## src/rtl/mem_stage.sv

```systemverilog
// rtl/mem_stage.sv - pipeline MEM stage: data-memory access, branch resolution, Mem/WB register
// Loads/stores go over a req/ack bus with stall and ack timeout; branches resolve combinationally.
module mem_stage #(
  parameter int unsigned ACK_TIMEOUT = 255
) (
  input  logic        clk,
  input  logic        rst_n,
  input  logic        MEMWR_Ex,
  input  logic        MEM2REG_Ex,
  input  logic        REGWR_Ex,
  input  logic        BRANCH_Ex,
  input  logic        BRANCHNE_Ex,
  input  logic        JUMP_Ex,
  input  logic        JCALL_Ex,
  input  logic        JRETURN_Ex,
  input  logic        zero,
  input  logic [31:0] ALUout,
  input  logic [31:0] tran_addr,
  input  logic [4:0]  regwr,
  input  logic [31:0] reg_data,
  output logic        dmem_req,
  output logic        dmem_we,
  output logic [31:0] dmem_addr,
  output logic [31:0] dmem_wdata,
  input  logic        dmem_ack,
  input  logic [31:0] dmem_rdata,
  output logic        JUMPEN,
  output logic [31:0] jump_target,
  output logic        stall_req,
  output logic [4:0]  dest_reg_Mem,
  output logic [31:0] dest_regdata_Mem,
  output logic        REGWR_Mem,
  output logic        align_err,
  output logic        bus_err
);

  localparam logic [0:0] S_IDLE = 1'b0;
  localparam logic [0:0] S_WAIT = 1'b1;
  // Abort fires on the last WAIT cycle so the whole stall lasts ACK_TIMEOUT cycles.
  localparam logic [7:0] LAST_CNT = 8'(ACK_TIMEOUT - 1);

  logic [0:0]  state;
  logic [7:0]  cnt;
  logic [31:0] addr_q;
  logic [31:0] wdata_q;
  logic        we_q;

  logic mem_op;
  logic mis;
  logic in_idle;
  logic in_wait;
  logic issue;
  logic abort;
  logic is_load;
  logic take;

  always_comb begin
    mem_op  = MEMWR_Ex | MEM2REG_Ex;
    mis     = mem_op & (ALUout[1:0] != 2'b00);
    in_idle = (state == S_IDLE);
    in_wait = (state == S_WAIT);
    issue   = in_idle & mem_op & ~mis;
    abort   = in_wait & ~dmem_ack & (cnt == LAST_CNT);
    is_load = MEM2REG_Ex & ~MEMWR_Ex;
    take    = (BRANCH_Ex & zero) | (BRANCHNE_Ex & ~zero) | JUMP_Ex | JCALL_Ex | JRETURN_Ex;
  end

  // Bus outputs come from the latched request while waiting so they stay stable.
  always_comb begin
    dmem_req   = rst_n & (issue | in_wait);
    dmem_we    = in_wait ? we_q    : MEMWR_Ex;
    dmem_addr  = in_wait ? addr_q  : ALUout;
    dmem_wdata = in_wait ? wdata_q : reg_data;
    stall_req  = rst_n & ~dmem_ack & (issue | (in_wait & ~abort));
  end

  always_comb begin
    JUMPEN      = rst_n & in_idle & take;
    jump_target = JRETURN_Ex ? reg_data : tran_addr;
  end

  always_ff @(posedge clk or negedge rst_n) begin
    if (!rst_n) begin
      state   <= S_IDLE;
      cnt     <= 8'd0;
      addr_q  <= 32'd0;
      wdata_q <= 32'd0;
      we_q    <= 1'b0;
    end else begin
      case (state)
        S_IDLE: begin
          if (issue && !dmem_ack) begin
            state   <= S_WAIT;
            cnt     <= 8'd0;
            addr_q  <= ALUout;
            wdata_q <= reg_data;
            we_q    <= MEMWR_Ex;
          end
        end
        S_WAIT: begin
          if (dmem_ack || abort) begin
            state <= S_IDLE;
            cnt   <= 8'd0;
          end else begin
            cnt <= cnt + 8'd1;
          end
        end
        default: begin
          state <= S_IDLE;
          cnt   <= 8'd0;
        end
      endcase
    end
  end

  // Mem/WB register: a stalled cycle inserts a bubble, otherwise the result retires.
  always_ff @(posedge clk or negedge rst_n) begin
    if (!rst_n) begin
      dest_reg_Mem     <= 5'd0;
      dest_regdata_Mem <= 32'd0;
      REGWR_Mem        <= 1'b0;
    end else if (stall_req) begin
      REGWR_Mem <= 1'b0;
    end else begin
      dest_reg_Mem     <= regwr;
      dest_regdata_Mem <= is_load ? dmem_rdata : ALUout;
      REGWR_Mem        <= REGWR_Ex & ~mis & ~abort & (regwr != 5'd0);
    end
  end

  always_ff @(posedge clk or negedge rst_n) begin
    if (!rst_n) begin
      align_err <= 1'b0;
      bus_err   <= 1'b0;
    end else begin
      align_err <= in_idle & mis;
      if (abort) begin
        bus_err <= 1'b1;
      end
    end
  end

endmodule

```

## config.mk

```make
export PLATFORM = asap7
export DESIGN_NAME = mem_stage
export DESIGN_NICKNAME = d
export VERILOG_FILES = /design/src/rtl/mem_stage.sv
export SDC_FILE = /design/constraint.sdc
export NUM_CORES = 1
export LEC_CHECK = 0
export ABC_AREA = 1
export BUFFER_PORTS_ARGS = -buffer_cell BUFx2_ASAP7_75t_R
export CAP_MARGIN = 10
export CORE_ASPECT_RATIO = 0.8
export CORE_MARGIN = 3
export CORE_UTILIZATION = 47
export CORNER = BC
export CTS_BUF_LIST = BUFx16f_ASAP7_75t_R
export CTS_CLUSTER_DIAMETER = 15
export DETAILED_ROUTE_END_ITERATION = 16
export PLACE_DENSITY = 0.76
export SYNTH_ARGS = -nofsm -noshare
export SYNTH_HDL_FRONTEND = slang
export SYNTH_SLANG_ARGS = --single-unit
export TNS_END_PERCENT = 1
```

## constraint.sdc

```tcl
# times in ps, capacitances in fF
create_clock -name clk -period 180 [get_ports clk]
set_input_delay 9 -clock clk [delete_from_list [all_inputs] [get_ports clk]]
set_output_delay 9 -clock clk [all_outputs]
set_load 0.5 [all_outputs]
```

## asap7_excerpts/config.mk

```make
# Excerpt of asap7/config.mk
# A value set with ?= is a default, which the design's own settings replace.
export DONT_USE_CELLS          = *x1p*_ASAP7* *xp*_ASAP7*
export DONT_USE_CELLS          += SDF* ICG*
export PLACE_DENSITY ?= 0.60
export MIN_ROUTING_LAYER       ?= M2
export MIN_CLK_ROUTING_LAYER   ?= M4
export MAX_ROUTING_LAYER       ?= M7
```

## asap7_excerpts/tech.lef

```lef
# Excerpt of asap7/lef/asap7_tech_1x_201209.lef
LAYER M2
  TYPE ROUTING ;
  DIRECTION HORIZONTAL ;
  WIDTH 0.018 ;
  PITCH 0.045 0.036 ;
END M2
LAYER M3
  TYPE ROUTING ;
  DIRECTION VERTICAL ;
  PITCH 0.036 ;
  WIDTH 0.018 ;
END M3
LAYER M4
  TYPE ROUTING ;
  DIRECTION HORIZONTAL ;
  PITCH 0.048 ;
  WIDTH 0.024 ;
END M4
LAYER M5
  TYPE ROUTING ;
  DIRECTION VERTICAL ;
  PITCH 0.048 ;
  WIDTH 0.024 ;
END M5
LAYER M6
  TYPE ROUTING ;
  DIRECTION HORIZONTAL ;
  PITCH 0.064 ;
  WIDTH 0.032 ;
END M6
LAYER M7
  TYPE ROUTING ;
  DIRECTION VERTICAL ;
  PITCH 0.064 ;
  WIDTH 0.032 ;
  TYPE ROUTING ;
  DIRECTION VERTICAL ;
END M7
# Excerpt of asap7/lef/asap7sc7p5t_28_R_1x_220121a.lef
SITE asap7sc7p5t
  CLASS CORE ;
  SIZE 0.054 BY 0.270 ;
END asap7sc7p5t
```

## asap7_excerpts/setRC.tcl

```tcl
# Excerpt of asap7/setRC.tcl
# Resistance in kohm and capacitance in fF, per um of wire. Final timing uses extracted values instead.
set_layer_rc -layer M2 -resistance 4.62311E-02 -capacitance 1.84542E-01
set_layer_rc -layer M3 -resistance 3.63251E-02 -capacitance 1.53955E-01
set_layer_rc -layer M4 -resistance 2.03083E-02 -capacitance 1.89434E-01
set_layer_rc -layer M5 -resistance 1.93005E-02 -capacitance 1.71593E-01
set_layer_rc -layer M6 -resistance 1.18619E-02 -capacitance 1.76146E-01
set_layer_rc -layer M7 -resistance 1.25311E-02 -capacitance 1.47030E-01
set_wire_rc -signal -resistance 3.23151E-02 -capacitance 1.73323E-01
set_wire_rc -clock -resistance 5.13971E-02 -capacitance 1.44549E-01
```

## asap7_excerpts/cells.lib

```liberty
/* Excerpt of the cell library that the flow read, with its values unchanged. It holds, for a
   selection of cell families, the type with the most instances after synthesis (run 1). It also
   covers part of the worst setup path after layout (run 1). Some of that path's arcs have their
   delay table, in full. All files have the units and conditions of the first. Everything else is
   left out. */
/* asap7/lib/NLDM/asap7sc7p5t_AO_RVT_FF_nldm_211120.lib.gz */
library (asap7sc7p5t_AO_RVT_FF_nldm_211120) {
  delay_model : table_lookup;
  capacitive_load_unit (1,ff);
  leakage_power_unit : "1pW";
  time_unit : "1ps";
  voltage_unit : "1V";
  nom_temperature : 0;
  nom_voltage : 0.77;
  operating_conditions (PVT_0P77V_0C) {
    process : 1;
    temperature : 0;
    voltage : 0.77;
  }
  cell (AO21x1_ASAP7_75t_R) {
    area : 0.08748;
    leakage_power () {
      value : 82.0151;
    }
    pin (Y) {
      direction : output;
      function : "(A1 * A2) + (B)";
    }
    pin (A1) {
      direction : input;
      capacitance : 0.620008;
    }
    pin (A2) {
      direction : input;
      capacitance : 0.634173;
    }
    pin (B) {
      direction : input;
      capacitance : 0.634463;
    }
  }
}
/* asap7/lib/NLDM/asap7sc7p5t_INVBUF_RVT_FF_nldm_220122.lib.gz */
library (asap7sc7p5t_INVBUF_RVT_FF_nldm_211120) {
  lu_table_template (delay_template_7x7_x1) {
    variable_1 : input_net_transition;
    variable_2 : total_output_net_capacitance;
  }
  cell (BUFx2_ASAP7_75t_R) {
    area : 0.0729;
    pin (Y) {
      direction : output;
      function : "A";
      timing () {
        related_pin : "A";
        timing_sense : positive_unate;
        timing_type : combinational;
        cell_fall (delay_template_7x7_x1) {
          index_1 ("5, 10, 20, 40, 80, 160, 320");
          index_2 ("1.44, 2.88, 5.76, 11.52, 23.04, 46.08, 92.16");
          values ( \
            "13.3951, 15.6055, 19.421, 26.363, 39.8217, 66.6058, 120.096", \
            "15.033, 17.2451, 21.0313, 27.9712, 41.4448, 68.2199, 121.71", \
            "18.1586, 20.3794, 24.1683, 31.066, 44.5322, 71.325, 124.821", \
            "22.9131, 25.2633, 29.1814, 36.1697, 49.6531, 76.4239, 129.922", \
            "29.5341, 32.0679, 36.0939, 43.2757, 56.7233, 83.4518, 136.725", \
            "38.7051, 41.5085, 45.8997, 53.2235, 66.7106, 93.3994, 146.873", \
            "51.8613, 55.0698, 59.9474, 67.7138, 81.4166, 108.192, 161.789" \
          );
        }
      }
    }
    pin (A) {
      direction : input;
      capacitance : 0.577042;
    }
  }
  cell (INVx1_ASAP7_75t_R) {
    area : 0.04374;
    leakage_power () {
      value : 32.6162;
    }
    pin (Y) {
      direction : output;
      function : "!A";
    }
    pin (A) {
      direction : input;
      capacitance : 0.683716;
    }
  }
}
/* asap7/lib/NLDM/asap7sc7p5t_SIMPLE_RVT_FF_nldm_211120.lib.gz */
library (asap7sc7p5t_SIMPLE_RVT_FF_nldm_250407) {
  lu_table_template (delay_template_7x7) {
    variable_1 : input_net_transition;
    variable_2 : total_output_net_capacitance;
  }
  cell (NAND2x1_ASAP7_75t_R) {
    area : 0.08748;
    cell_leakage_power : 73.0228;
    leakage_power () {
      value : 73.0228;
    }
    pin (Y) {
      direction : output;
      function : "(!A) + (!B)";
    }
    pin (A) {
      direction : input;
      capacitance : 1.07898;
    }
    pin (B) {
      direction : input;
      capacitance : 1.08055;
    }
  }
  cell (NOR2x1_ASAP7_75t_R) {
    area : 0.08748;
    cell_leakage_power : 45.8729;
    leakage_power () {
      value : 45.8729;
    }
    pin (Y) {
      direction : output;
      function : "(!A * !B)";
      timing () {
        related_pin : "A";
        timing_sense : negative_unate;
        timing_type : combinational;
        cell_fall (delay_template_7x7) {
          index_1 ("5, 10, 20, 40, 80, 160, 320");
          index_2 ("0.72, 1.44, 2.88, 5.76, 11.52, 23.04, 46.08");
          values ( \
            "6.96654, 8.75091, 12.1944, 18.948, 32.341, 59.0431, 112.399", \
            "8.47459, 10.2766, 13.7406, 20.5226, 33.9263, 60.629, 113.963", \
            "10.7685, 13.0528, 16.8839, 23.7075, 37.1277, 63.8568, 117.242", \
            "13.8616, 16.8677, 21.8466, 29.9675, 43.6113, 70.3589, 123.718", \
            "18.0619, 21.9238, 28.4973, 39.1519, 55.9191, 83.3349, 136.721", \
            "23.8376, 28.8276, 37.3514, 51.4132, 73.4674, 107.691, 162.808", \
            "31.9482, 38.4618, 49.5851, 67.7862, 96.8577, 141.957, 211.3" \
          );
        }
      }
    }
    pin (A) {
      direction : input;
      capacitance : 1.08944;
    }
    pin (B) {
      direction : input;
      capacitance : 1.10419;
    }
  }
}
/* asap7/lib/NLDM/asap7sc7p5t_SEQ_RVT_FF_nldm_220123.lib */
library (asap7sc7p5t_SEQ_RVT_FF_nldm_220123) {
  lu_table_template (delay_template_7x7) {
    variable_1 : input_net_transition;
    variable_2 : total_output_net_capacitance;
  }
  cell (DFFASRHQNx1_ASAP7_75t_R) {
    area : 0.37908;
    leakage_power () {
      value : 190.671;
    }
    pin (QN) {
      direction : output;
      function : "IQN";
      timing () {
        related_pin : "CLK";
        timing_sense : non_unate;
        timing_type : rising_edge;
        cell_rise (delay_template_7x7) {
          index_1 ("5, 10, 20, 40, 80, 160, 320");
          index_2 ("0.72, 1.44, 2.88, 5.76, 11.52, 23.04, 46.08");
          values ( \
            "36.9439, 40.4758, 46.3054, 55.9834, 72.4464, 103.23, 163.707", \
            "38.459, 42.001, 47.8334, 57.5094, 74.0094, 104.727, 165.441", \
            "41.1668, 44.7092, 50.5411, 60.2201, 76.7139, 107.432, 168.159", \
            "45.1073, 48.6359, 54.4694, 64.1477, 80.6348, 111.372, 172.001", \
            "50.24, 53.786, 59.6159, 69.2883, 85.7843, 116.456, 177.253", \
            "56.9003, 60.432, 66.263, 75.9417, 92.3965, 123.158, 183.723", \
            "64.9872, 68.507, 74.3301, 83.9773, 100.474, 131.281, 191.669" \
          );
        }
      }
    }
    pin (CLK) {
      direction : input;
      capacitance : 0.503152;
    }
    pin (D) {
      direction : input;
      capacitance : 0.623429;
    }
    pin (RESETN) {
      direction : input;
      capacitance : 0.802909;
    }
    pin (SETN) {
      direction : input;
      capacitance : 1.16446;
    }
    ff (IQN,IQNN) {
      clear : "!SETN";
      clocked_on : "CLK";
      next_state : "!D";
      preset : "!RESETN";
    }
  }
}
```

Word-level counts from Yosys, hierarchy flattened
Index checks and enable logic that the tools add are counted.

storage, ports and cells
  input port bits = 145
  output and inout port bits = 140
  flip-flop bits (word level) = 114

cells by class
  reduce and logical (&&, ||, !) cells = 6
  muxes and demuxes = 12
  bitwise logic cells = 31
  add/sub/neg operators = 1
  equal/unequal tests = 2

operators by type and width
  kind                                                   number
  2-to-1 mux 32 bit                                      4
  bitwise AND 1 bit                                      18
  2-to-1 mux 8 bit                                       2
  case mux 8 bit (2 select lines)                        1
  adder 8 x 1 -> 8 bit, second input constant            1
  == test 8 bit, second input constant                   1
  OR 1 bit                                               7
  inverter 1 bit                                         6
  nonzero test 5 bit                                     1
  2-to-1 mux 1 bit                                       4
  inequality test 2 x 1 -> 1 bit, second input constant  1
  case mux 1 bit (2 select lines)                        1
  AND reduction 2 bit                                    1
  nonzero test 2 bit                                     1
  logical AND 1 bit                                      1
  zero test 1 bit                                        1
  logical OR 1 bit                                       1

Depth between registers and ports, before layout
Gate-level depths: netlist (run 1).

  depth after elaboration = 8
  gate-level depth with buffers = 9
  gate-level depth less buffers = 7

Least setup slack after synthesis (run 1)
OpenSTA, ideal clock, no wires.

  path type = register to register
  start = register cnt[0]
  end = register dest_regdata_Mem[25]
  stages on the path, launching flop included = 10
  setup time = 15.0 ps
  setup slack = -22.9 ps
  data required time = 165.0 ps
  arrival = 187.9 ps
  cell sequence = DFFASRHQNx1 INVx1 NOR2x1 NAND2x1 NOR2x1 AOI21x1 BUFx3 BUFx2 NAND3x1 NAND2x1

on the way
  word-level cells in the longest chain between the ends = 6

RTL lines
  element                 RTL line  source
  start, declared         43        logic [7:0] cnt;
  start signal, assigned  105       cnt <= cnt + 8'd1;
  == test 8 bit           63        abort = in_wait & ~dmem_ack & (cnt == LAST_CNT);
  bitwise AND 1 bit       63
  inverter 1 bit          74        stall_req = rst_n & ~dmem_ack & (issue | (in_wait & ~abort));
  bitwise AND 1 bit       74
  OR 1 bit                74
  bitwise AND 1 bit       74
  end signal, assigned    126       dest_regdata_Mem <= is_load ? dmem_rdata : ALUout;
  end, declared           31        output logic [31:0] dest_regdata_Mem,

Every way passes these cells.
A chain may end at the register's enable or synchronous reset.

Worst setup path in the final report (run 1)
  start = register state (netlist: in_wait)
  end = output port dmem_wdata[27]

on the way
  word-level cells in the longest chain between the ends = 1

RTL lines
  element                 RTL line  source
  start, declared         42        logic [0:0] state;
  start signal, assigned  84        state <= S_IDLE;
  start signal, assigned  93        state <= S_WAIT;
  start signal, assigned  102       state <= S_IDLE;
  2-to-1 mux 32 bit       73        dmem_wdata = in_wait ? wdata_q : reg_data;
  end, declared           24        output logic [31:0] dmem_wdata,

Every way passes these cells.

Cells and area after synthesis (run 1), for the excerpt's cell types
instances and area
  library cell                   number  area (um^2)
  AO21x1                         195     17.059
  NOR2x1                         146     12.772
  DFFASRHQNx1                    114     43.215
  INVx1                          57      2.493
  NAND2x1                        52      4.549
  BUFx2                          41      2.989
  types not in the excerpt (16)  189     21.476
  all cells                      794     104.553

Worst setup path after layout (run 1), arc by arc
Loads are pin plus wire capacitance. Wire resistance can move a delay away from a plain table lookup.

launch
  path type = register to output
  launch clock arrival = 45.5 ps

arcs
  library cell  timing arc  edge in and out  input wire delay (ps)  input slew (ps)  fanout  load (fF)  arc delay (ps)
  DFFASRHQNx1   CLK -> QN   rise -> rise     0.0                    8.2              4       3.61       49.7
  BUFx12        A -> Y      rise -> rise     0.1                    32.2             59      57.70      27.3
  NOR2x1        A -> Y      rise -> fall     30.3                   99.6             1       0.75       19.7
  AO21x1        B -> Y      fall -> fall     0.1                    22.5             1       0.79       18.8
  BUFx2         A -> Y      fall -> fall     0.1                    9.5              1       1.25       14.5

end of the path
  arrival = 206.1 ps
  data required time = 171.0 ps
  setup slack = -35.1 ps

==> metrics.cfg, run 1 <==
[timing]
period_needed_ps=215
finalSetupViolCount=177
clock.fmax_mhz=4650
skew_ps=4.37
tightest_slew_ps=172
maxSlewViolCount=0
hold_viol_final=0
setup_ws_ps=-35.1
relSlewSlack_pct=46.1
rsz0062_at_grt=yes
fin_crit_sh_pct=119

[cts]
clk_latency_ps=47
cts_num_sinks=114
root_buffer=BUFx16f
h-tree-depth=4
clock_path_buffers=2
clk_pin_slew_ps=10
cts_buffers=17
cts_tree=done

[floorplan]
die_area_um2=439
start_util_pct=48.5
fp.dieH_um=19.3
core_area_um2=216
die_x_um=22.7
ios=285
rows=48

[worst_setup_path]
cp_max_fo=59
cp_data_required_time_ps=171
startpoint=in_wait
critPathLaunchType=register
worstSetupPathType=reg2out
rr_worst_depth=9
r2r_start=in_wait
r2r_end=addr_q[22]
end_kind=output port
r2r_slack_ps=-20
critPathArrivalTime_ps=206

[detailed_routing]
finalWirelength_um=3640
drc_errors=0
wl_m2_um=1100
drt-initial-drc-count=279
dr_wl_m3_um=1550
viasPerCell=6.57
dr_wl_m4_um=698
ant_nets=0
vias=10077
drt_first_pass_iters=4
post_drt_wl_per_cell_um=2.37

[global_route]
grt_pass1_vias=9348
grt_max_degree=65
grt_pass1_wl_um=5330
grt-ovfl-total=0
grt_use_total_pct=9.79

[cells_and_area]
utilization_pct=73.9
fill_cells=1015
drive_gt1_share_pct=44.7
diodes=0
synthToLayoutAreaGrowth_pct=52.4
nNetsFinal=1569
post-route-cell-area_um2=159

[power_and_ir_drop]
power.share.clock_pct=38.9
power.density_mw_per_mm2=22800
p_sw_share_pct=31.7
power.internal_w=0.00249
p_sw_w=0.00115
pwr-share-seq_pct=31.0
leakagePower_nw=85.5
irDropWorstVdd_uv=14900
power_frac_comb_pct=30.0

[min_path]
holdCritStartpoint=ALUout[30]
hold_path_depth=5
hp-class=in2reg
hold_end=dest_regdata_Mem[30]

[synth]
syn-instance-count=794
synth_cell_types=22
avgSynthCellArea_um2=0.132
ys_seq_area_share_pct=41.3
yosys_warnings=1
ys_ff_latch=114
syn-cell-area_um2=105

[run_status]
outcome=finished, violations left
violations=setup timing

[placement]
io_buffers=284
place.gp.congestion=0.573
dp_slack_ps=-7.09
hpwl_um=2600
placed_area_um2=133

[flow_run]
cap_viol_max_count=0

==> placed cells by master, fill, tap and decap left out, types with 4 or more instances in the layout <==
master / netlist / layout
AND2x2: 34 / 34
AND3x1: 32 / 32
AO21x1: 195 / 195
AOI21x1: 5 / 5
BUFx12f: 0 / 7
BUFx16f: 0 / 17
BUFx2: 41 / 482
BUFx3: 18 / 45
BUFx4f: 0 / 4
BUFx6f: 2 / 16
DFFASRHQNx1: 114 / 114
INVx1: 57 / 55
INVx2: 0 / 6
INVx4: 0 / 4
INVx5: 0 / 4
NAND2x1: 52 / 50
NAND3x1: 38 / 36
NOR2x1: 146 / 143
OAI21x1: 44 / 44
TIEHIx1: 1 / 114
XOR2x2: 4 / 4
==> Yosys cell counts (all sizes together) <==
| library cell | count | area [um^2] |
|---|---|---|
| AND3 | 32 | 2.80 |
| AND2 | 34 | 2.97 |
| NAND3 | 38 | 6.09 |
| AOI211 | 1 | 0.175 |
| OAI21 | 44 | 5.13 |
| BUF | 61 | 4.86 |
| OR3 | 1 | 0.0875 |
| INV | 57 | 2.49 |
| TIEHI | 1 | 0.0437 |
| OA211 | 1 | 0.117 |
| NAND2 | 52 | 4.55 |
| AOI21 | 5 | 0.583 |
| OA21 | 3 | 0.306 |
| NOR3 | 1 | 0.160 |
| XOR2 | 4 | 0.642 |
| OR4 | 1 | 0.102 |
| DFFASRHQN | 114 | 43.2 |
| AO21 | 195 | 17.1 |
| AO22 | 3 | 0.394 |
| NOR2 | 146 | 12.8 |
==> layout make-up <==
cell class	instances	area, um^2	area share, %
tap	96	2.80	1.76
inverter	57	2.58	1.62
multi-input combinational	561	54.5	34.2
clock buffer	17	5.45	3.42
clock inverter	15	1.15	0.723
timing repair buffer	559	44.7	28.0
tie	114	4.99	3.13
sequential	114	43.2	27.1
==> flip-flops by register name, indices dropped and copies added, names as in the netlist <==
register / cells
align_err: 1
we_q: 1
in_wait: 1
dest_reg_Mem: 5
addr_q: 32
cnt: 8
dest_regdata_Mem: 32
wdata_q: 32
REGWR_Mem: 1
bus_err: 1
==> cells by family after synthesis <==
group | after synthesis | share of synthesized area [%]
AO/OA/AOI/OAI | 252 | 22.7
XOR/XNOR | 4 | 0.614
buffers and inverters | 118 | 7.03
flip-flops | 114 | 41.3
other | 1 | 0.0418
AND/OR/NAND/NOR | 305 | 28.3
==> worst max-delay path by stage <==
| stage | slack (ps) | to | depth (start not counted) |
|---|---|---|---|
| 2_1_floorplan | -1 | dest_regdata_Mem[10] | 9 |
| 3_3_place_gp | -4 | dest_regdata_Mem[30] | 7 |
| 3_5_place_dp | -7 | dest_regdata_Mem[29] | 7 |
| 4_1_cts | -25 | dmem_addr[26] | 6 |
| 5_1_grt | -32 | dmem_wdata[27] | 4 |
| 6_report | -35 | dmem_wdata[27] | 4 |
==> per-layer routing <==
metal	share of wire, %	global-route usage, %
M2	30	18.8
M3	43	17.6
M4	19	7.47
M5	7.9	4.70
M6	0	0
M7	0	0
==> metrics by stage <==
stage / hold slack [ps] / setup TNS [ps] / total power, W / cells
6_report: 2.02 / -2789 / 0.00364 / 1533
5_1_grt: 0.536 / -3858 / 0.00374 / 1533
4_1_cts: 0.00114 / -2830 / 0.00363 / 1531
3_5_place_dp: 22.5 / -163 / 0.00207 / 1270
3_3_place_gp: 22.2 / -63.8 / 0.00206 / 1270
2_1_floorplan: -7.90 / -52.7 / 0.00174 / 907
==> what timing repair did <==
action,CTS,global route
endpoints found under the hold margin,103,1
resized for setup,33,20
pin swaps,12,1
setup buffers,16,1
hold buffers,207,1
gates cloned,6,0
setup endpoints to repair,141,178
==> worst max-delay path, cell delays in order, from the launching register on <==
cell	delay [ps]
DFFASRHQNx1	50
BUFx12	27
NOR2x1	20
AO21x1	19
BUFx2	15
==> power by group through the flow <==
stage                     sequential, W  combinational (W)  clock, W
after floorplan                 0.00113           0.000614         0
after global placement          0.00114           0.000919         0
after detailed placement        0.00114           0.000929         0
after CTS                       0.00113            0.00108   0.00142
after global routing            0.00114            0.00114   0.00146
final                           0.00113            0.00109   0.00142
No activity file was read; power rests on OpenSTA's default activity.
==> run 2: changes to the inputs <==
--- a/config.mk
+++ b/config.mk
@@ -19,4 +19,4 @@
 export SYNTH_ARGS = -nofsm -noshare
 export SYNTH_HDL_FRONTEND = slang
 export SYNTH_SLANG_ARGS = --single-unit
-export TNS_END_PERCENT = 1
+export TNS_END_PERCENT = 10
==> constraint.sdc (replaced) <==
# times in ps, capacitances in fF
create_clock -name clk -period 190 [get_ports clk]
set_input_delay 9.5 -clock clk [delete_from_list [all_inputs] [get_ports clk]]
set_output_delay 9.5 -clock clk [all_outputs]
set_load 0.5 [all_outputs]
==> run 2 against run 1 <==
  * The flow finishes with violations (hold timing, setup timing)
  * Critical path type is now reg2reg
  * Largest power group unchanged
  * Power fell by 5.1%
  * Non-clock buffer count rose by 1
  * Combinational power barely moved
==> metrics.cfg, run 2 (synthesized netlist as in run 1, its figures left out) <==
[worst_setup_path]
r2r_end=addr_q[28]
worstSetupPathType=reg2reg
r2r_start=in_wait
startpoint=in_wait
critPathArrivalTime_ps=234  ; +28 ps
rr_worst_depth=9  ; unchanged
cp_data_required_time_ps=219  ; +48 ps
critPathLaunchType=register
endpoint=addr_q[28]
r2r_slack_ps=-15  ; +5 ps
cp_max_fo=23  ; -61%
end_kind=register

[cts]
cts_tree=done
h-tree-depth=4  ; unchanged
cts_num_sinks=114  ; unchanged
cts_buffers=17  ; unchanged
clock_path_buffers=2  ; unchanged
root_buffer=BUFx16f
clk_pin_slew_ps=9  ; about the same
clk_latency_ps=46  ; about the same

[placement]
placed_area_um2=133  ; -0.43%
hpwl_um=2540  ; -2.2%
place.gp.congestion=0.551  ; -3.8%
io_buffers=284  ; unchanged

[floorplan]
die_area_um2=439  ; unchanged
ios=285  ; unchanged
rows=48  ; unchanged
core_area_um2=216  ; unchanged
die_x_um=22.7  ; unchanged
start_util_pct=48.5  ; unchanged
fp.dieH_um=19.3  ; unchanged

[min_path]
hp-class=in2async

[cells_and_area]
post-route-cell-area_um2=162  ; +1.5%
final_common_cell=BUFx2
reg_top3=addr_q x32, dest_regdata_Mem x32, wdata_q x32
synthToLayoutAreaGrowth_pct=54.7
nNetsFinal=1570  ; +0.064%
drive_gt1_share_pct=45.2  ; +0.53 points
diodes=0  ; unchanged
utilization_pct=75.0  ; +1.1 points
fill_cells=1011  ; -0.39%
layout_common_cells=471 x BUFx2, 195 x AO21x1, 131 x NOR2x1

[detailed_routing]
drc_errors=0  ; unchanged
post_drt_wl_per_cell_um=2.45  ; +3.3%
ant_nets=0  ; unchanged
viasPerCell=6.64  ; +0.96%
vias=10180  ; +1.0%
dr_wl_m4_um=737  ; +5.6%
drt-initial-drc-count=280  ; +0.36%
finalWirelength_um=3760  ; +3.4%
dr_wl_m3_um=1600  ; +3.4%
wl_m2_um=1120  ; +2.0%
drt_first_pass_iters=4  ; unchanged

[power_and_ir_drop]
irDropWorstVdd_uv=15600  ; +4.7%
power.density_mw_per_mm2=21400  ; -6.5%
leakagePower_nw=89.8  ; +5.0%

[global_route]
grt_pass1_wl_um=5360  ; +0.49%
grt_pass1_vias=9456  ; +1.2%
grt_use_total_pct=9.83  ; +0.033 points
grt-ovfl-total=0  ; unchanged
grt_max_degree=115  ; +77%

[run_status]
violations=hold timing, setup timing
outcome=finished, violations left

[timing]
rsz0062_at_grt=yes
period_needed_ps=205
clock.fmax_mhz=4880
skew_ps=4.94  ; +0.565 ps
fin_crit_sh_pct=108
finalSetupViolCount=155  ; -12%
setup_ws_ps=-14.7  ; +20.3 ps
hold_viol_final=8  ; +8
tightest_slew_ps=198  ; +25.6 ps
maxSlewViolCount=0  ; unchanged
relSlewSlack_pct=38.1  ; -8.0 points
hold_slack_ps=-10.3  ; -12.4 ps

[flow_run]
cap_viol_max_count=0  ; unchanged

-- run 2: cell count changes in the layout (fill, tap and decap cells not counted), sizes merged --
cell  delta
BUF      +1
-- run 2: worst max-delay path: stages (launching register included) --
cell	delay (ps)
DFFASRHQNx1	44
BUFx3	19
OAI21x1	8
NOR2x1	14
BUFx3	17
NAND2x1	11
INVx3	16
BUFx6f	24
NOR2x1	11
AO21x1	13
-- run 2: cell type report --
cell class	count	area, um^2	share of cell area (%)
inverter	57	2.60	1.60
clock inverter	15	0.962	0.595
tie	114	4.99	3.08
clock buffer	17	5.45	3.37
multi-input combinational	561	54.8	33.9
tap	96	2.80	1.73
sequential	114	43.2	26.7
timing repair buffer	560	46.9	29.0
-- run 2: through the flow --
| step | total power, W | setup TNS [ps] | cells | hold WS [ps] | worst slack [ps] |
|---|---|---|---|---|---|
| 3_3_place_gp | 0.00194 | 0 | 1261 | 22.7 | 2.54 |
| 6_report | 0.00345 | -977 | 1534 | -10.3 | -14.7 |
| 2_1_floorplan | 0.00164 | -69.1 | 907 | -7.40 | -2.32 |
| 3_5_place_dp | 0.00195 | 0 | 1261 | 22.8 | 1.41 |
| 4_1_cts | 0.00340 | -325 | 1521 | 0.0501 | -11.7 |
| 5_1_grt | 0.00355 | -2258 | 1534 | 0.665 | -21.8 |
-- run 2: repair_timing --
action,CTS,global route
resized for setup,27,63
setup buffers,20,5
hold endpoints to repair,102,0
hold buffers,203,0
pin swaps,32,19
endpoints found under the setup margin,80,176
gates cloned,5,9
-- run 2: worst min-delay path by stage --
stage          cells after the start   startpoint  slack, ps                    to
2_1_floorplan                      0        rst_n         -7             REGWR_Mem
3_3_place_gp                       3     regwr[1]         23       dest_reg_Mem[1]
3_5_place_dp                       3     regwr[3]         23       dest_reg_Mem[3]
4_1_cts                            4   ALUout[31]       0.05            addr_q[31]
5_1_grt                            4  reg_data[5]        0.7            wdata_q[5]
6_report                           2        rst_n        -10  dest_regdata_Mem[30]
-- run 2: layer usage --
metal / up-vias / global-route usage [%]
M3: 891 / 17.5
M4: 190 / 7.51
M6: 0 / 0
M5: 8 / 4.61
M7: - / 0
M1: 3753 / -
M2: 5338 / 19.1
-- run 2: where the power goes --
part / internal, W / total (W) / switching [W]
Clock: 0.000842 / 0.00131 / 0.000463
Sequential: 0.000945 / 0.00108 / 0.000133
Combinational: 0.000585 / 0.00107 / 0.000485
Total: 0.00237 / 0.00345 / 0.00108
